**config.mk**
```make
export PLATFORM = ihp-sg13g2
export DESIGN_NAME = fast9_frame_ctrl
export DESIGN_NICKNAME = d
export VERILOG_FILES = /design/src/rtl/fast9_pkg.sv /design/src/rtl/fast9_interior_scanner.sv /design/src/rtl/fast9_frame_ctrl.sv
export SDC_FILE = /design/constraint.sdc
export NUM_CORES = 1
export LEC_CHECK = 0
export BUFFER_PORTS_ARGS = -buffer_cell sg13g2_buf_2
export CORE_MARGIN = 20
export CORE_UTILIZATION = 53
export DETAILED_ROUTE_END_ITERATION = 6
export PLACE_DENSITY = 0.83
export SYNTH_ARGS = -nofsm -noshare
export SYNTH_HDL_FRONTEND = slang
export SYNTH_SLANG_ARGS = --single-unit
export TNS_END_PERCENT = 50
```
**constraint.sdc**
```tcl
create_clock -name clock -period 3.2 [get_ports clock]
set_input_delay 0.48 -clock clock [delete_from_list [all_inputs] [get_ports clock]]
set_output_delay 0.48 -clock clock [all_outputs]
set_load 0.02 [all_outputs]
```
**src/rtl/fast9_pkg.sv**
```systemverilog
// Shared widths, default geometry and FSM/phase encodings for the FAST9 frame controller.
package fast9_pkg;

   localparam int unsigned AddrW      = 15;
   localparam int unsigned ScoreW     = 8;
   localparam int unsigned DefWidth   = 160;
   localparam int unsigned DefHeight  = 120;
   localparam int unsigned DefBorder  = 3;
   localparam int unsigned DefPipeLat = 2;

   typedef enum logic [2:0] {
      StIdle,
      StClear,
      StDetect,
      StFlush,
      StNms,
      StFin
   } state_e;

   typedef enum logic [1:0] {
      PhIdle   = 2'd0,
      PhClear  = 2'd1,
      PhDetect = 2'd2,
      PhNms    = 2'd3
   } phase_e;

   // FLUSH belongs to the detect phase, FIN to the NMS phase.
   function automatic phase_e state_phase(input state_e s);
      phase_e p;
      case (s)
         StClear:          p = PhClear;
         StDetect, StFlush: p = PhDetect;
         StNms, StFin:     p = PhNms;
         default:          p = PhIdle;
      endcase
      return p;
   endfunction

endpackage

```
**src/rtl/fast9_interior_scanner.sv**
```systemverilog
// Raster counter over the interior pixels; wraps to the first pixel after the last one so the
// same instance can run the detect scan and then the NMS rescan.
module fast9_interior_scanner
   import fast9_pkg::*;
#(
   parameter int unsigned WIDTH  = DefWidth,
   parameter int unsigned HEIGHT = DefHeight,
   parameter int unsigned BORDER = DefBorder
) (
   input  logic             clock,
   input  logic             reset,
   input  logic             clear,
   input  logic             enable,
   output logic [AddrW-1:0] addr,
   output logic             last
);

   localparam logic [AddrW-1:0] First     = AddrW'(BORDER);
   localparam logic [AddrW-1:0] XLast     = AddrW'(WIDTH - 1 - BORDER);
   localparam logic [AddrW-1:0] YLast     = AddrW'(HEIGHT - 1 - BORDER);
   localparam logic [AddrW-1:0] AddrFirst = AddrW'(BORDER * WIDTH + BORDER);
   localparam logic [AddrW-1:0] RowStep   = AddrW'(2 * BORDER + 1);

   logic [AddrW-1:0] x_q, y_q, addr_q;
   logic             row_end;

   assign row_end = (x_q == XLast);
   assign last    = row_end && (y_q == YLast);
   assign addr    = addr_q;

   always_ff @(posedge clock) begin
      if (reset) begin
         x_q    <= '0;
         y_q    <= '0;
         addr_q <= '0;
      end else if (clear || (enable && last)) begin
         x_q    <= First;
         y_q    <= First;
         addr_q <= AddrFirst;
      end else if (enable) begin
         if (row_end) begin
            x_q    <= First;
            y_q    <= y_q + AddrW'(1);
            addr_q <= addr_q + RowStep;
         end else begin
            x_q    <= x_q + AddrW'(1);
            addr_q <= addr_q + AddrW'(1);
         end
      end
   end

endmodule

```
**src/rtl/fast9_frame_ctrl.sv**
```systemverilog
// Frame sequencer for the FAST9 pipeline: score-memory clear, detect scan with delayed score
// writes, pipeline flush and NMS rescan, owning the single score-memory port.
module fast9_frame_ctrl
   import fast9_pkg::*;
#(
   parameter int unsigned WIDTH    = DefWidth,
   parameter int unsigned HEIGHT   = DefHeight,
   parameter int unsigned BORDER   = DefBorder,
   parameter int unsigned PIPE_LAT = DefPipeLat
) (
   input  logic              clock,
   input  logic              reset,
   input  logic              start,
   input  logic              stall,
   input  logic              isCorner,
   input  logic              fsWren,
   input  logic [ScoreW-1:0] fsValue,
   input  logic [AddrW-1:0]  nmsAddr,
   output logic [AddrW-1:0]  refAddr,
   output logic              refValid,
   output logic [AddrW-1:0]  scoreAddr,
   output logic [ScoreW-1:0] scoreData,
   output logic              scoreWren,
   output logic [1:0]        phase,
   output logic              busy,
   output logic              done,
   output logic [15:0]       cornerCount
);

   localparam int unsigned NPix = WIDTH * HEIGHT;
   localparam int unsigned FlW  = (PIPE_LAT > 1) ? $clog2(PIPE_LAT) : 1;

   state_e            state_q, state_d;
   logic [AddrW-1:0]  clr_q;
   logic [FlW-1:0]    flush_q;
   logic [15:0]       count_q;
   logic [AddrW-1:0]  dl_addr_q [PIPE_LAT];
   logic [PIPE_LAT-1:0] dl_valid_q;
   logic [AddrW-1:0]  scan_addr;
   logic              scan_last, scan_enable;
   logic              accept, run, issue, dl_hit;

   assign accept      = (state_q == StIdle) && start;
   assign run         = (state_q != StIdle) && !stall;
   assign issue       = (state_q == StDetect);
   assign scan_enable = run && ((state_q == StDetect) || (state_q == StNms));
   assign dl_hit      = run && dl_valid_q[PIPE_LAT-1] &&
                        ((state_q == StDetect) || (state_q == StFlush));

   fast9_interior_scanner #(
      .WIDTH  (WIDTH),
      .HEIGHT (HEIGHT),
      .BORDER (BORDER)
   ) u_scanner (
      .clock  (clock),
      .reset  (reset),
      .clear  (accept),
      .enable (scan_enable),
      .addr   (scan_addr),
      .last   (scan_last)
   );

   always_ff @(posedge clock) begin
      if (reset) state_q <= StIdle;
      else       state_q <= state_d;
   end

   always_comb begin
      state_d = state_q;
      if (state_q == StIdle) begin
         if (start) state_d = StClear;
      end else if (!stall) begin
         unique case (state_q)
            StClear:  if (clr_q == AddrW'(NPix - 1)) state_d = StDetect;
            StDetect: if (scan_last) state_d = StFlush;
            StFlush:  if (flush_q == FlW'(PIPE_LAT - 1)) state_d = StNms;
            StNms:    if (scan_last) state_d = StFin;
            StFin:    state_d = StIdle;
            default:  state_d = StIdle;
         endcase
      end
   end

   always_ff @(posedge clock) begin
      if (reset) begin
         clr_q      <= '0;
         flush_q    <= '0;
         count_q    <= '0;
         dl_valid_q <= '0;
         for (int i = 0; i < PIPE_LAT; i++) dl_addr_q[i] <= '0;
      end else begin
         if (accept) begin
            clr_q   <= '0;
            count_q <= '0;
         end else if (run) begin
            if (state_q == StClear) clr_q <= clr_q + AddrW'(1);
            if (state_q == StFlush) flush_q <= flush_q + FlW'(1);
            else                    flush_q <= '0;
            if (dl_hit && isCorner && (count_q != 16'hFFFF)) count_q <= count_q + 16'd1;
         end
         // Delay line advances with the scan; a stall freezes it in place.
         if (!(stall && (state_q != StIdle))) begin
            dl_addr_q[0]  <= scan_addr;
            dl_valid_q[0] <= issue;
            for (int i = 1; i < PIPE_LAT; i++) begin
               dl_addr_q[i]  <= dl_addr_q[i-1];
               dl_valid_q[i] <= dl_valid_q[i-1];
            end
         end
      end
   end

   always_comb begin
      refAddr     = scan_addr;
      refValid    = ((state_q == StDetect) || (state_q == StNms)) && !stall;
      scoreAddr   = '0;
      scoreData   = '0;
      scoreWren   = 1'b0;
      unique case (state_q)
         StClear: begin
            scoreAddr = clr_q;
            scoreWren = !stall;
         end
         StDetect, StFlush: begin
            scoreAddr = dl_addr_q[PIPE_LAT-1];
            scoreData = fsValue;
            scoreWren = fsWren && dl_valid_q[PIPE_LAT-1] && !stall;
         end
         StNms:   scoreAddr = nmsAddr;
         default: ;
      endcase
      phase       = state_phase(state_q);
      busy        = (state_q != StIdle);
      done        = (state_q == StFin) && !stall;
      cornerCount = count_q;
   end

endmodule
```
==> results of run 1 <==
[stage by stage]
step / utilization / cell area [sq um] / power, mW
floorplan: - / 11600 / 2.12
global placement: 0.614 / 12200 / 2.19
detailed placement: 0.614 / 12200 / 2.19
CTS: 0.651 / 13000 / 3.32
global route: 0.651 / 13000 / 3.40
finish: 0.651 / 13000 / 3.30
[sequential cells by signal, indices dropped and copies added (netlist names)]
| signal | count |
|---|---|
| clr_q | 15 |
| cornerCount | 16 |
| dl_addr_q | 30 |
| dl_valid_q | 2 |
| flush_q | 1 |
| state_q | 3 |
| u_scanner.addr | 15 |
| u_scanner.x_q | 15 |
| u_scanner.y_q | 15 |
[cell families after synthesis]
kind of cell | synth area share
and+or+nand+nor | 0.261
DFF | 0.507
AOI/OAI and AO/OA | 0.0907
buffers and inverters | 0.0520
xor gates and xnor gates | 0.0872
muxes | 0.00168
other | 0.000671
[cell type report]
type / count / area share
flip-flops and latches: 112 / 0.423
multi-input cells: 499 / 0.367
repair buffers: 126 / 0.0827
tie cells: 112 / 0.0626
clock buffers: 17 / 0.0577
inverters: 18 / 0.00755
[power by group]
part	internal (mW)	switching (mW)
clock	0.748	0.377
sequential	1.94	0.0205
combinational	0.0705	0.151
[worst min path at each step]
stage,to
after global placement,dl_addr_q[0][3]
after floorplan,dl_addr_q[0][15]
after detailed placement,dl_addr_q[0][27]
after CTS,dl_addr_q[0][27]
after global routing,dl_addr_q[0][4]
final,dl_addr_q[0][4]
[synth_stat cells (2+ instances only)]
master,n,area share
a21oi_1,46,0.039
nor4_1,16,0.016
buf_2,4,0.0034
a21o_1,4,0.0047
inv_1,18,0.0091
nand3_1,15,0.013
nor2b_1,9,0.0075
buf_8,4,0.0087
nand2_1,122,0.082
o21ai_1,31,0.026
nand4_1,16,0.016
and3_1,4,0.0047
xor2_1,35,0.047
nor2_1,88,0.059
nor2_2,2,0.0020
nand3b_1,3,0.0035
buf_4,3,0.0040
nor3_1,10,0.0084
buf_1,40,0.027
a22oi_1,16,0.016
or3_1,3,0.0035
and2_1,19,0.016
or2_1,5,0.0042
a221oi_1,4,0.0054
xnor2_1,30,0.040
nand2b_1,7,0.0059
and4_1,8,0.011
dfrbpq_1,112,0.51
nor4_2,3,0.0060
[cells in the final DEF (no fill, tap or decap), drive strengths merged]
cell    netlist  routed
a21oi        46      46
nor2         90      90
xor2         35      35
and4          8       8
or2           5       5
or3           3       3
nor2b         9       9
mux2          1       1
a22oi        16      16
a221oi        4       4
tiehi         1     112
nand3b        3       3
nand2b        7       7
and3          4       4
nor3         11      11
nand4        16      16
nand2       123     123
a21o          4       4
o21ai        31      31
nand3        15      15
xnor2        30      30
and2         19      19
dfrbpq      112     112
inv          18      18
nor4         19      19
buf          51     143
[worst reg2reg max path, stage by stage, from the launching register on]
cell and delay [ns]:
dfrbpq_1 0.23, buf_1 0.18, or2_1 0.15, nor2_1 0.10, and2_1 0.16, nor2_1 0.22
o21ai_1 0.26, buf_1 0.21, buf_1 0.18, nor2_1 0.10
[metal layers]
metal,routed length (microns),vias up
Metal5,27,-
Metal1,-,2645
Metal2,10700,2167
Metal3,7860,124
Metal4,579,2
==> key figures, run 1 <==
Setup path
  • Crit. Startpoint: state_q[2]
  • Number of cells on the critical path: 7
  • Crit path to: scoreData[5]
  • Critical path class: reg -> out
  • Element type at the critical path start: flip-flop
  • Most frequent CP cell: buf_1
  • Critical-path cell list: buf_1 -> nor2b_1 -> buf_1 -> buf_1 -> buf_1 -> and2_1 -> buf_2
  • CP top delay family: buffers and inverters
  • CP bufs+invs: 5
  • Crit path required time: 2.72 ns
  • Worst reg2reg endpoint: u_scanner.addr[9]
  • R2R cell count: 9
  • Arrival @ worst endpoint: 1.63 ns
  • CP Capture Type: output port
  • Max stage delay cell, worst path: nor2b_1
  • Reg2reg start: state_q[0]
  • FF-to-FF setup slack: 1.28 ns
  • Critical Path Max Stage Delay: 0.27 ns
  • Crit path max fanout: 8

STA
  • Fmax achieved: 473 MHz
  • Tcrit/Tclk final: 0.661
  • Slew @ Worst Pin: 0.339 ns
  • Max-fanout violation count: 1
  • Fin Clk Skew: 0.00621 ns
  • Tmin final: 2.11 ns
  • Final Hold Vio Count: 0
  • RSZ-0062 raised after global routing: no
  • Endpoints failing setup: 0
  • Setup TNS Final: 0 ns
  • Max Slew Vio Count: 0
  • Fin Hold WS: 0.292 ns
  • Rel. slew slack: 0.865
  • Setup ws final: 1.09 ns

Logic synthesis
  • Synth Warn #: 1
  • Netlist cell types: 33
  • Cell area after synthesis: 10800 sq um
  • Syn Area/Cell: 15.9 sq um
  • Predominant post-synthesis flop cell: dfrbpq_1
  • FF+latch count, synth: 112
  • Syn Inst Count: 681
  • Register area share after synthesis: 0.507

GRT
  • GR peak layer: Metal2
  • Initial antenna violation count: 0
  • Largest net degree at the start of global routing: 17
  • Metal3 Use GR: 0.115
  • Vias in the first global route: 4924
  • First-pass GRT wire length: 31000 microns
  • Metal4 usage: 0
  • Metal2 Track Usage GR: 0.210
  • Congestion Overflow GR: 0
  • GRT Total Usage: 0.0785

Place
  • Port bufs: 88
  • DP Worst Slack: 1.16 ns
  • Routability Congestion: 0.503
  • DP Wirelength: 15100 microns
  • DP Cell Count: 867

CTS
  • CTS Root Cell: buf_8
  • CTS H-tree depth: 4
  • Post-CTS setup buffers: 0
  • CTS Hold Bufs: 0
  • Clk buf depth: 2
  • Worst-path clk slew: 0.03 ns
  • Clk sinks: 112
  • CTS tree: built
  • PostCTS Resize Cnt: 0
  • CTS Buf Count: 17
  • Worst skew pair latency: 0.29 ns

Routing
  • WL/cell: 21.7 microns
  • First drt pass iteration count: 5
  • Initial DRC count: 273
  • Via/cell ratio: 5.59
  • Routed via count: 4938
  • Routed WL: 19200 microns
  • Post-route ant nets: 0
  • DRC Markers: 0

Pwr
  • Peak VDD IR: 12300 uV
  • Leakage: 502 nW
  • Pwr Density: 254 nW/um^2

Cells and area
  • Layout cell share with drive strength beyond 1: 0.127
  • Multi-input gate area: 4760 sq um
  • Layout Nets: 915
  • Fill cells: 984
  • Count of non-filler cells in the finished layout: 884
  • Synth-to-Final Area Change: 20.0%
  • Ant diodes: 0
  • Register Area: 5490 sq um

Hold path
  • Hold Startpoint: dl_addr_q[0][4]
  • Hold crit path type: reg -> reg
  • Hold path cells: 2

Run status
  • Status: complete, but fails checks
  • Failing checks: fanout limit

Flow run
  • Max cap viols: 0

Floorplan
  • # rows: 37
  • Die area: 33400 sq um
  • # Taps: 0
  • Starting Density: 0.543
  • Die X: 183 microns
  • I/O pins: 89
  • Core footprint: 19900 sq um
  • Chip height: 183 microns
Note: power is estimated with default switching activity, not from simulation.
==> inputs of run 2 (changes only) <==
Settings changed: ABC_AREA set to 1.
Clock period 3.2 ns to 1.95 ns, I/O delays scaled along.
==> run 2 against run 1 <==
The flow still finishes with violations (fanout limit). Synthesized cell count rose by 7.9%. Core utilization is 3.2 points higher. Synthesized area shrank 2.3%. Sequential share of layout area down 0.28 points. Combinational power rose to 5.1 times the previous value. Final cell count rose by 9.6%. Die area fell by 1.8%. Wire length about the same. Global-route usage about the same.
==> key figures, run 2 <==
Run status
  • Status: complete, but fails checks
  • Failing checks: fanout limit

Setup path
  • Critical path class: reg -> reg
  • Element type at the critical path start: flip-flop
  • FF-to-FF setup slack: 0.13 ns (-1.15 ns)
  • Arrival @ worst endpoint: 1.99 ns (+0.36 ns)
  • Critical-path cell list: xor2_1 -> nand2_2 -> nor2_2 -> nand3_1 -> nor3_2 -> nand2_2 -> nor3_2 -> nand2_2 -> nor4_2 -> nand2_2 -> xnor2_1 -> nor2_1
  • Crit path max fanout: 7 (-1)
  • Crit path required time: 2.12 ns (-0.60 ns)
  • Most frequent CP cell: nand2_2
  • CP Capture Type: flip-flop
  • Number of cells on the critical path: 12 (+5)
  • Max stage delay cell, worst path: dfrbpq_1
  • CP top delay family: simple AND/OR/NAND/NOR gates
  • CP bufs+invs: 0 (-5)
  • R2R cell count: 12 (+3)
  • Critical Path Max Stage Delay: 0.26 ns (about the same)

Pwr
  • Overall Power: 6.37 mW (+93%)
  • Leakage: 445 nW (-12%)
  • Clock share of power: 0.289 (-0.052)
  • Peak VDD IR: 5830 uV (-53%)
  • Int Power: 4.91 mW (+78%)
  • Pwr Density: 487 nW/um^2 (+92%)
  • Combinational power share: 0.176 (+0.109)
  • Flop pwr share: 0.535 (-0.057)
  • Switching fraction of total power: 0.229 (+0.0628)
  • NetSw: 1.46 mW (+170%)

CTS
  • Clk buf depth: 2 (unchanged)
  • Worst-path clk slew: 0.03 ns (about the same)
  • CTS H-tree depth: 4 (unchanged)
  • CTS Buf Count: 17 (unchanged)
  • Worst skew pair latency: 0.29 ns (about the same)
  • CTS Hold Bufs: 0 (unchanged)
  • Clk sinks: 112 (unchanged)
  • CTS Root Cell: buf_8
  • CTS tree: built

STA
  • Fin Hold WS: 0.190 ns (-0.101 ns)
  • Max-fanout violation count: 1 (unchanged)
  • Max Slew Vio Count: 0 (unchanged)
  • Fmax achieved: 551 MHz
  • RSZ-0062 raised after global routing: yes
  • Tcrit/Tclk final: 0.931
  • Setup TNS Final: 0 ns (unchanged)
  • Final Hold Vio Count: 0 (unchanged)
  • Rel. slew slack: 0.886 (+0.0210)
  • Fin Clk Skew: 0.00501 ns (-0.00120 ns)
  • Tmin final: 1.82 ns
  • Endpoints failing setup: 0 (unchanged)
  • Slew @ Worst Pin: 0.287 ns (-0.0526 ns)

Place
  • Routability Congestion: 0.530 (+5.5%)
  • DP Wirelength: 15300 microns (+0.93%)
  • Port bufs: 88 (unchanged)

Floorplan
  • Die area: 32800 sq um (-1.8%)
  • # Taps: 0 (unchanged)
  • # rows: 36 (-2.7%)
  • Starting Density: 0.552 (+0.00970)
  • Chip height: 181 microns (-0.90%)
  • Die X: 181 microns (-0.90%)
  • I/O pins: 89 (unchanged)
  • Core footprint: 19100 sq um (-4.0%)

Routing
  • Initial DRC count: 231 (-15%)
  • Metal3 wire length: 7460 microns (-5.1%)
  • Routed via count: 4992 (+1.1%)
  • Via/cell ratio: 5.15 (-7.8%)
  • DRC Markers: 0 (unchanged)
  • First drt pass iteration count: 4 (-1)
  • Detailed-routing wirelength on Metal2: 11500 microns (+7.2%)
  • Post-route ant nets: 0 (unchanged)
  • Routed wl Metal4: 250 microns (-57%)
  • WL/cell: 19.8 microns (-8.7%)
  • Routed WL: 19200 microns (about the same)

GRT
  • Largest net degree at the start of global routing: 17 (unchanged)
  • GRT Total Usage: 0.0787 (+0.000220)
  • Vias in the first global route: 4964 (+0.81%)
  • First-pass GRT wire length: 30500 microns (-1.8%)
  • Congestion Overflow GR: 0 (unchanged)
  • Initial antenna violation count: 0 (unchanged)

Flow run
  • Max cap viols: 0 (unchanged)

Logic synthesis
  • Netlist cell types: 29 (-12%)
  • Synth Warn #: 1 (unchanged)
  • Cell area after synthesis: 10600 sq um (-2.3%)
  • Multiplexer share of the synthesized area: 0 (-0.00168)
  • XOR/XNOR Fraction of Synth Area: 0.0137 (-0.0735)
  • Largest area contributor in the netlist: dfrbpq_1
  • Syn Area/Cell: 14.4 sq um (-9.5%)
  • Syn Inst Count: 735 (+7.9%)
  • Top cells by count, synth: nand2_1 (136), dfrbpq_1 (112), inv_1 (109)
  • Most frequent cell after synthesis: nand2_1
  • Main combinational cell family by area after synthesis: simple AND/OR/NAND/NOR gates
  • Synth top area share: 0.519 (+0.0119)
  • Area share of and/or/nand/nor cells after synthesis: 0.321 (+0.0607)
  • FF+latch count, synth: 112 (unchanged)
  • Predominant post-synthesis flop cell: dfrbpq_1
  • Synth area leaders: dfrbpq_1 (52%), nand2_1 (9.3%), nor2_1 (6.6%)
  • Compound-gate portion of the synthesized area: 0.0707 (-0.0200)
  • Register area share after synthesis: 0.519 (+0.0119)

Hold path
  • Hold crit path type: in -> reg
  • Hold path cells: 2 (unchanged)

Cells and area
  • Most frequent cells in the layout: nand2_1 (134), dfrbpq_1 (112), tiehi (112), inv_1 (109), nor2_1 (94)
  • Ant diodes: 0 (unchanged)
  • Register Area: 5490 sq um (unchanged)
  • Max reg flops: 30 (unchanged)
  • Most common cell after layout, fill and taps aside: nand2_1
  • Largest Register: dl_addr_q
  • Layout Nets: 1000 (+9.3%)
  • Multi-input gate area: 4310 sq um (-9.4%)
  • Fill cells: 940 (-4.5%)
  • Synth-to-Final Area Change: 23.6%
  • Layout cell share with drive strength beyond 1: 0.148 (+0.0209)
==> run 2: path summary, 6_finish.rpt <==
path / start / end
setup / recovery: state_q[1] / u_scanner.x_q[14]
hold / removal: reset / dl_valid_q[0]
setup reg to reg: state_q[1] / u_scanner.x_q[14]
hold reg to reg: dl_addr_q[0][9] / dl_addr_q[0][9]
==> run 2: repair_timing <==
action	CTS	global route
setup buffers	0	4
gates resized for setup	0	7
setup endpoints to repair	0	13
hold endpoints to repair	0	0
==> run 2: kinds of logic after synthesis <==
logic type | after synthesis
flip-flops | 112
buffers and inverters | 131
XOR/XNOR | 10
AND/OR/NAND/NOR | 402
AO/OA/AOI/OAI | 79
other | 1
==> run 2: power by group through the flow <==
stage	clock network (mW)	registers, mW	logic [mW]
3_3_place_gp	0	3.43	1.09
5_1_grt	1.94	3.42	1.24
3_5_place_dp	0	3.43	1.11
2_1_floorplan	0	3.42	0.735
6_report	1.84	3.41	1.12
4_1_cts	1.87	3.40	1.12
==> run 2: final cells by class <==
type	count	share of cell area
clock buffer	17	0.0573
multi-input combinational	491	0.330
sequential	112	0.420
tie	112	0.0622
inverter	111	0.0465
timing repair buffer	126	0.0840
==> run 2: per-stage QoR <==
| stage | instances | area [sq um] | utilization | setup slack (ns) |
|---|---|---|---|---|
| floorplan | 846 | 11400 | - | 0.178 |
| global placement | 948 | 12300 | 0.641 | 0.180 |
| detailed placement | 948 | 12300 | 0.641 | 0.127 |
| CTS | 965 | 13000 | 0.680 | 0.132 |
| global route | 969 | 13100 | 0.683 | -0.0217 |
| finish | 969 | 13100 | 0.683 | 0.135 |
==> run 2: routing by layer <==
layer / vias to the layer above / track usage / part of all wire
Metal1: 2807 / - / -
Metal2: 2124 / 0.216 / 0.60
Metal3: 61 / 0.111 / 0.39
Metal4: 0 / 0 / 0.013
Metal5: - / 0 / 0
==> inputs of run 3 (changes only) <==
Settings changed: CORE_UTILIZATION 53 to 52, PLACE_DENSITY 0.83 to 0.85.
Clock period 1.95 ns to 1.5 ns, I/O delays scaled along.
==> run 3 against run 2 <==
The flow finishes with violations (fanout limit, setup timing). Design area increased by 11%. Clock power grew 30%. Combinational power grew 61%. Critical path type unchanged. Largest cell class unchanged.
==> key figures, run 3 (synthesized netlist as in run 2, its figures left out) <==
CTS
  • CTS Buf Count: 17 (unchanged)
  • CTS tree: built
  • CTS Hold Bufs: 0 (unchanged)
  • Clk buf depth: 2 (unchanged)
  • CTS Root Cell: buf_8
  • Worst-path clk slew: 0.03 ns (about the same)
  • CTS H-tree depth: 4 (unchanged)
  • Worst skew pair latency: 0.30 ns (about the same)
  • Clk sinks: 112 (unchanged)

GRT
  • Vias in the first global route: 5308 (+6.9%)
  • Initial antenna violation count: 0 (unchanged)
  • GRT Total Usage: 0.0828 (+0.00407)
  • Congestion Overflow GR: 0 (unchanged)
  • Largest net degree at the start of global routing: 17 (unchanged)
  • First-pass GRT wire length: 32500 microns (+6.7%)

Place
  • Port bufs: 88 (unchanged)
  • DP Worst Slack: -0.113 ns (-0.240 ns)
  • Routability Congestion: 0.496 (-6.4%)
  • DP Wirelength: 16000 microns (+4.9%)

Cells and area
  • Most common cell after layout, fill and taps aside: buf_1
  • Layout cell share with drive strength beyond 1: 0.240 (+0.0927)
  • Ant diodes: 0 (unchanged)
  • Largest Register: dl_addr_q
  • Layout Nets: 1109 (+11%)
  • Fin util: 0.728 (+0.0455)
  • Max reg flops: 30 (unchanged)
  • Most frequent cells in the layout: buf_1 (116), nand2_1 (113), tiehi (112), buf_2 (102), dfrbpq_1 (101)
  • Synth-to-Final Area Change: 36.9%

STA
  • Rel. slew slack: 0.904 (+0.0186)
  • Tcrit/Tclk final: 1.08 (+0.150)
  • RSZ-0062 raised after global routing: yes
  • Max-fanout violation count: 1 (unchanged)
  • Setup ws final: -0.121 ns (-0.256 ns)
  • Slew @ Worst Pin: 0.240 ns (-0.0467 ns)
  • Endpoints failing setup: 18 (+18)
  • Setup TNS Final: -0.924 ns (-0.924 ns)
  • Tmin final: 1.62 ns (-0.194 ns)
  • Max Slew Vio Count: 0 (unchanged)
  • Fmax achieved: 617 MHz (+12%)
  • Fin Hold WS: 0.112 ns (-0.0782 ns)
  • Final Hold Vio Count: 0 (unchanged)
  • Fin Clk Skew: 0.0122 ns (+0.00723 ns)

Floorplan
  • Starting Density: 0.532 (-0.0204)
  • Die X: 183 microns (+0.74%)
  • I/O pins: 89 (unchanged)
  • Chip height: 183 microns (+0.74%)
  • Die area: 33300 sq um (+1.5%)
  • Core footprint: 19900 sq um (+3.8%)
  • # rows: 37 (+2.8%)
  • # Taps: 0 (unchanged)

Routing
  • Via/cell ratio: 5.28 (+2.5%)
  • DRC Markers: 0 (unchanged)
  • First drt pass iteration count: 5 (+1)
  • Post-route ant nets: 0 (unchanged)
  • Routed WL: 22100 microns (+15%)
  • Routed via count: 5690 (+14%)
  • WL/cell: 20.5 microns (+3.6%)
  • Initial DRC count: 396 (+71%)

Run status
  • Failing checks: fanout limit, setup timing
  • Status: complete, but fails checks

Hold path
  • Hold crit path type: in -> reg

Setup path
  • Arrival @ worst endpoint: 1.79 ns (-0.20 ns)
  • Element type at the critical path start: flip-flop
  • Crit path required time: 1.67 ns (-0.45 ns)
  • Crit path max fanout: 4 (-3)
  • Critical path class: reg -> reg
  • CP Capture Type: flip-flop

Pwr
  • Pwr Density: 595 nW/um^2 (+22%)
  • Peak VDD IR: 11000 uV (+89%)
  • Leakage: 430 nW (-3.2%)

Flow run
  • Max cap viols: 0 (unchanged)
[run 3: cell count changes in the layout (fill, tap and decap cells not counted), moves of 11 or more]
cell      delta
buf_1       +83
inv_1       -14
dfrbpq_1    -11
dfrbpq_2    +11
nand2_2     +21
nor2_1      -22
nor2_2      +22
inv_2       +11
nor3_2      +13
buf_8       +11
nor3_1      -13
nand2_1     -21
[run 3: per-layer routing]
metal / up-vias / global-route usage / wire, microns
Metal5: - / 0 / 0
Metal4: 0 / 0.000270 / 1070
Metal3: 180 / 0.111 / 7960
Metal2: 2481 / 0.236 / 13000
Metal1: 3029 / - / -
[run 3: layout make-up]
class | instances | area [sq um]
Clock buffer | 17 | 749
Fill cell | 901 | 5400
Inverter | 111 | 644
Multi-Input combinational cell | 491 | 4640
Sequential cell | 112 | 5510
Tie cell | 112 | 813
Timing Repair Buffer | 235 | 2120
[run 3: path summary, 6_finish.rpt]
path / from / endpoint / slack (ns) / cells past startpoint
max: state_q[0] / clr_q[13] / -0.12 / 14
min: reset / dl_valid_q[0] / 0.11 / 2
max reg2reg: state_q[0] / clr_q[13] / -0.12 / 14
min reg2reg: dl_addr_q[0][3] / dl_addr_q[0][18] / 0.29 / 2
[run 3: timing repair]
action                                  4_1_cts  5_1_grt
pin swaps                                    18       35
gates cloned                                  0        0
setup buffers                                12       19
endpoints found under the setup margin       50       80
gates resized for setup                      54       83
[run 3: where the power goes]
group	total, mW	switching [mW]	internal (mW)
Combinational	1.80	1.12	0.684
Clock	2.39	0.799	1.60
Sequential	4.42	0.0945	4.33
Total	8.62	2.01	6.61
[run 3: worst max-delay path: stages, from the launching register on]
cell	delay [ns]
dfrbpq_2	0.20
inv_2	0.04
nor3_2	0.13
nand2_2	0.08
nor3_2	0.10
nand2_2	0.10
nor3_2	0.17
nand2_2	0.09
nor3_2	0.11
nand2_2	0.08
nor2b_2	0.07
nand2_2	0.08
nor3_2	0.13
nor2_1	0.07
nor3_2	0.08
[run 3: metrics by stage]
step	power [mW]	instance area, sq um	std cells
global placement	5.98	12900	1036
finish	8.62	14500	1078
detailed placement	6.02	12900	1036
floorplan	5.42	11400	846
global route	8.95	14500	1078
CTS	8.48	14000	1064
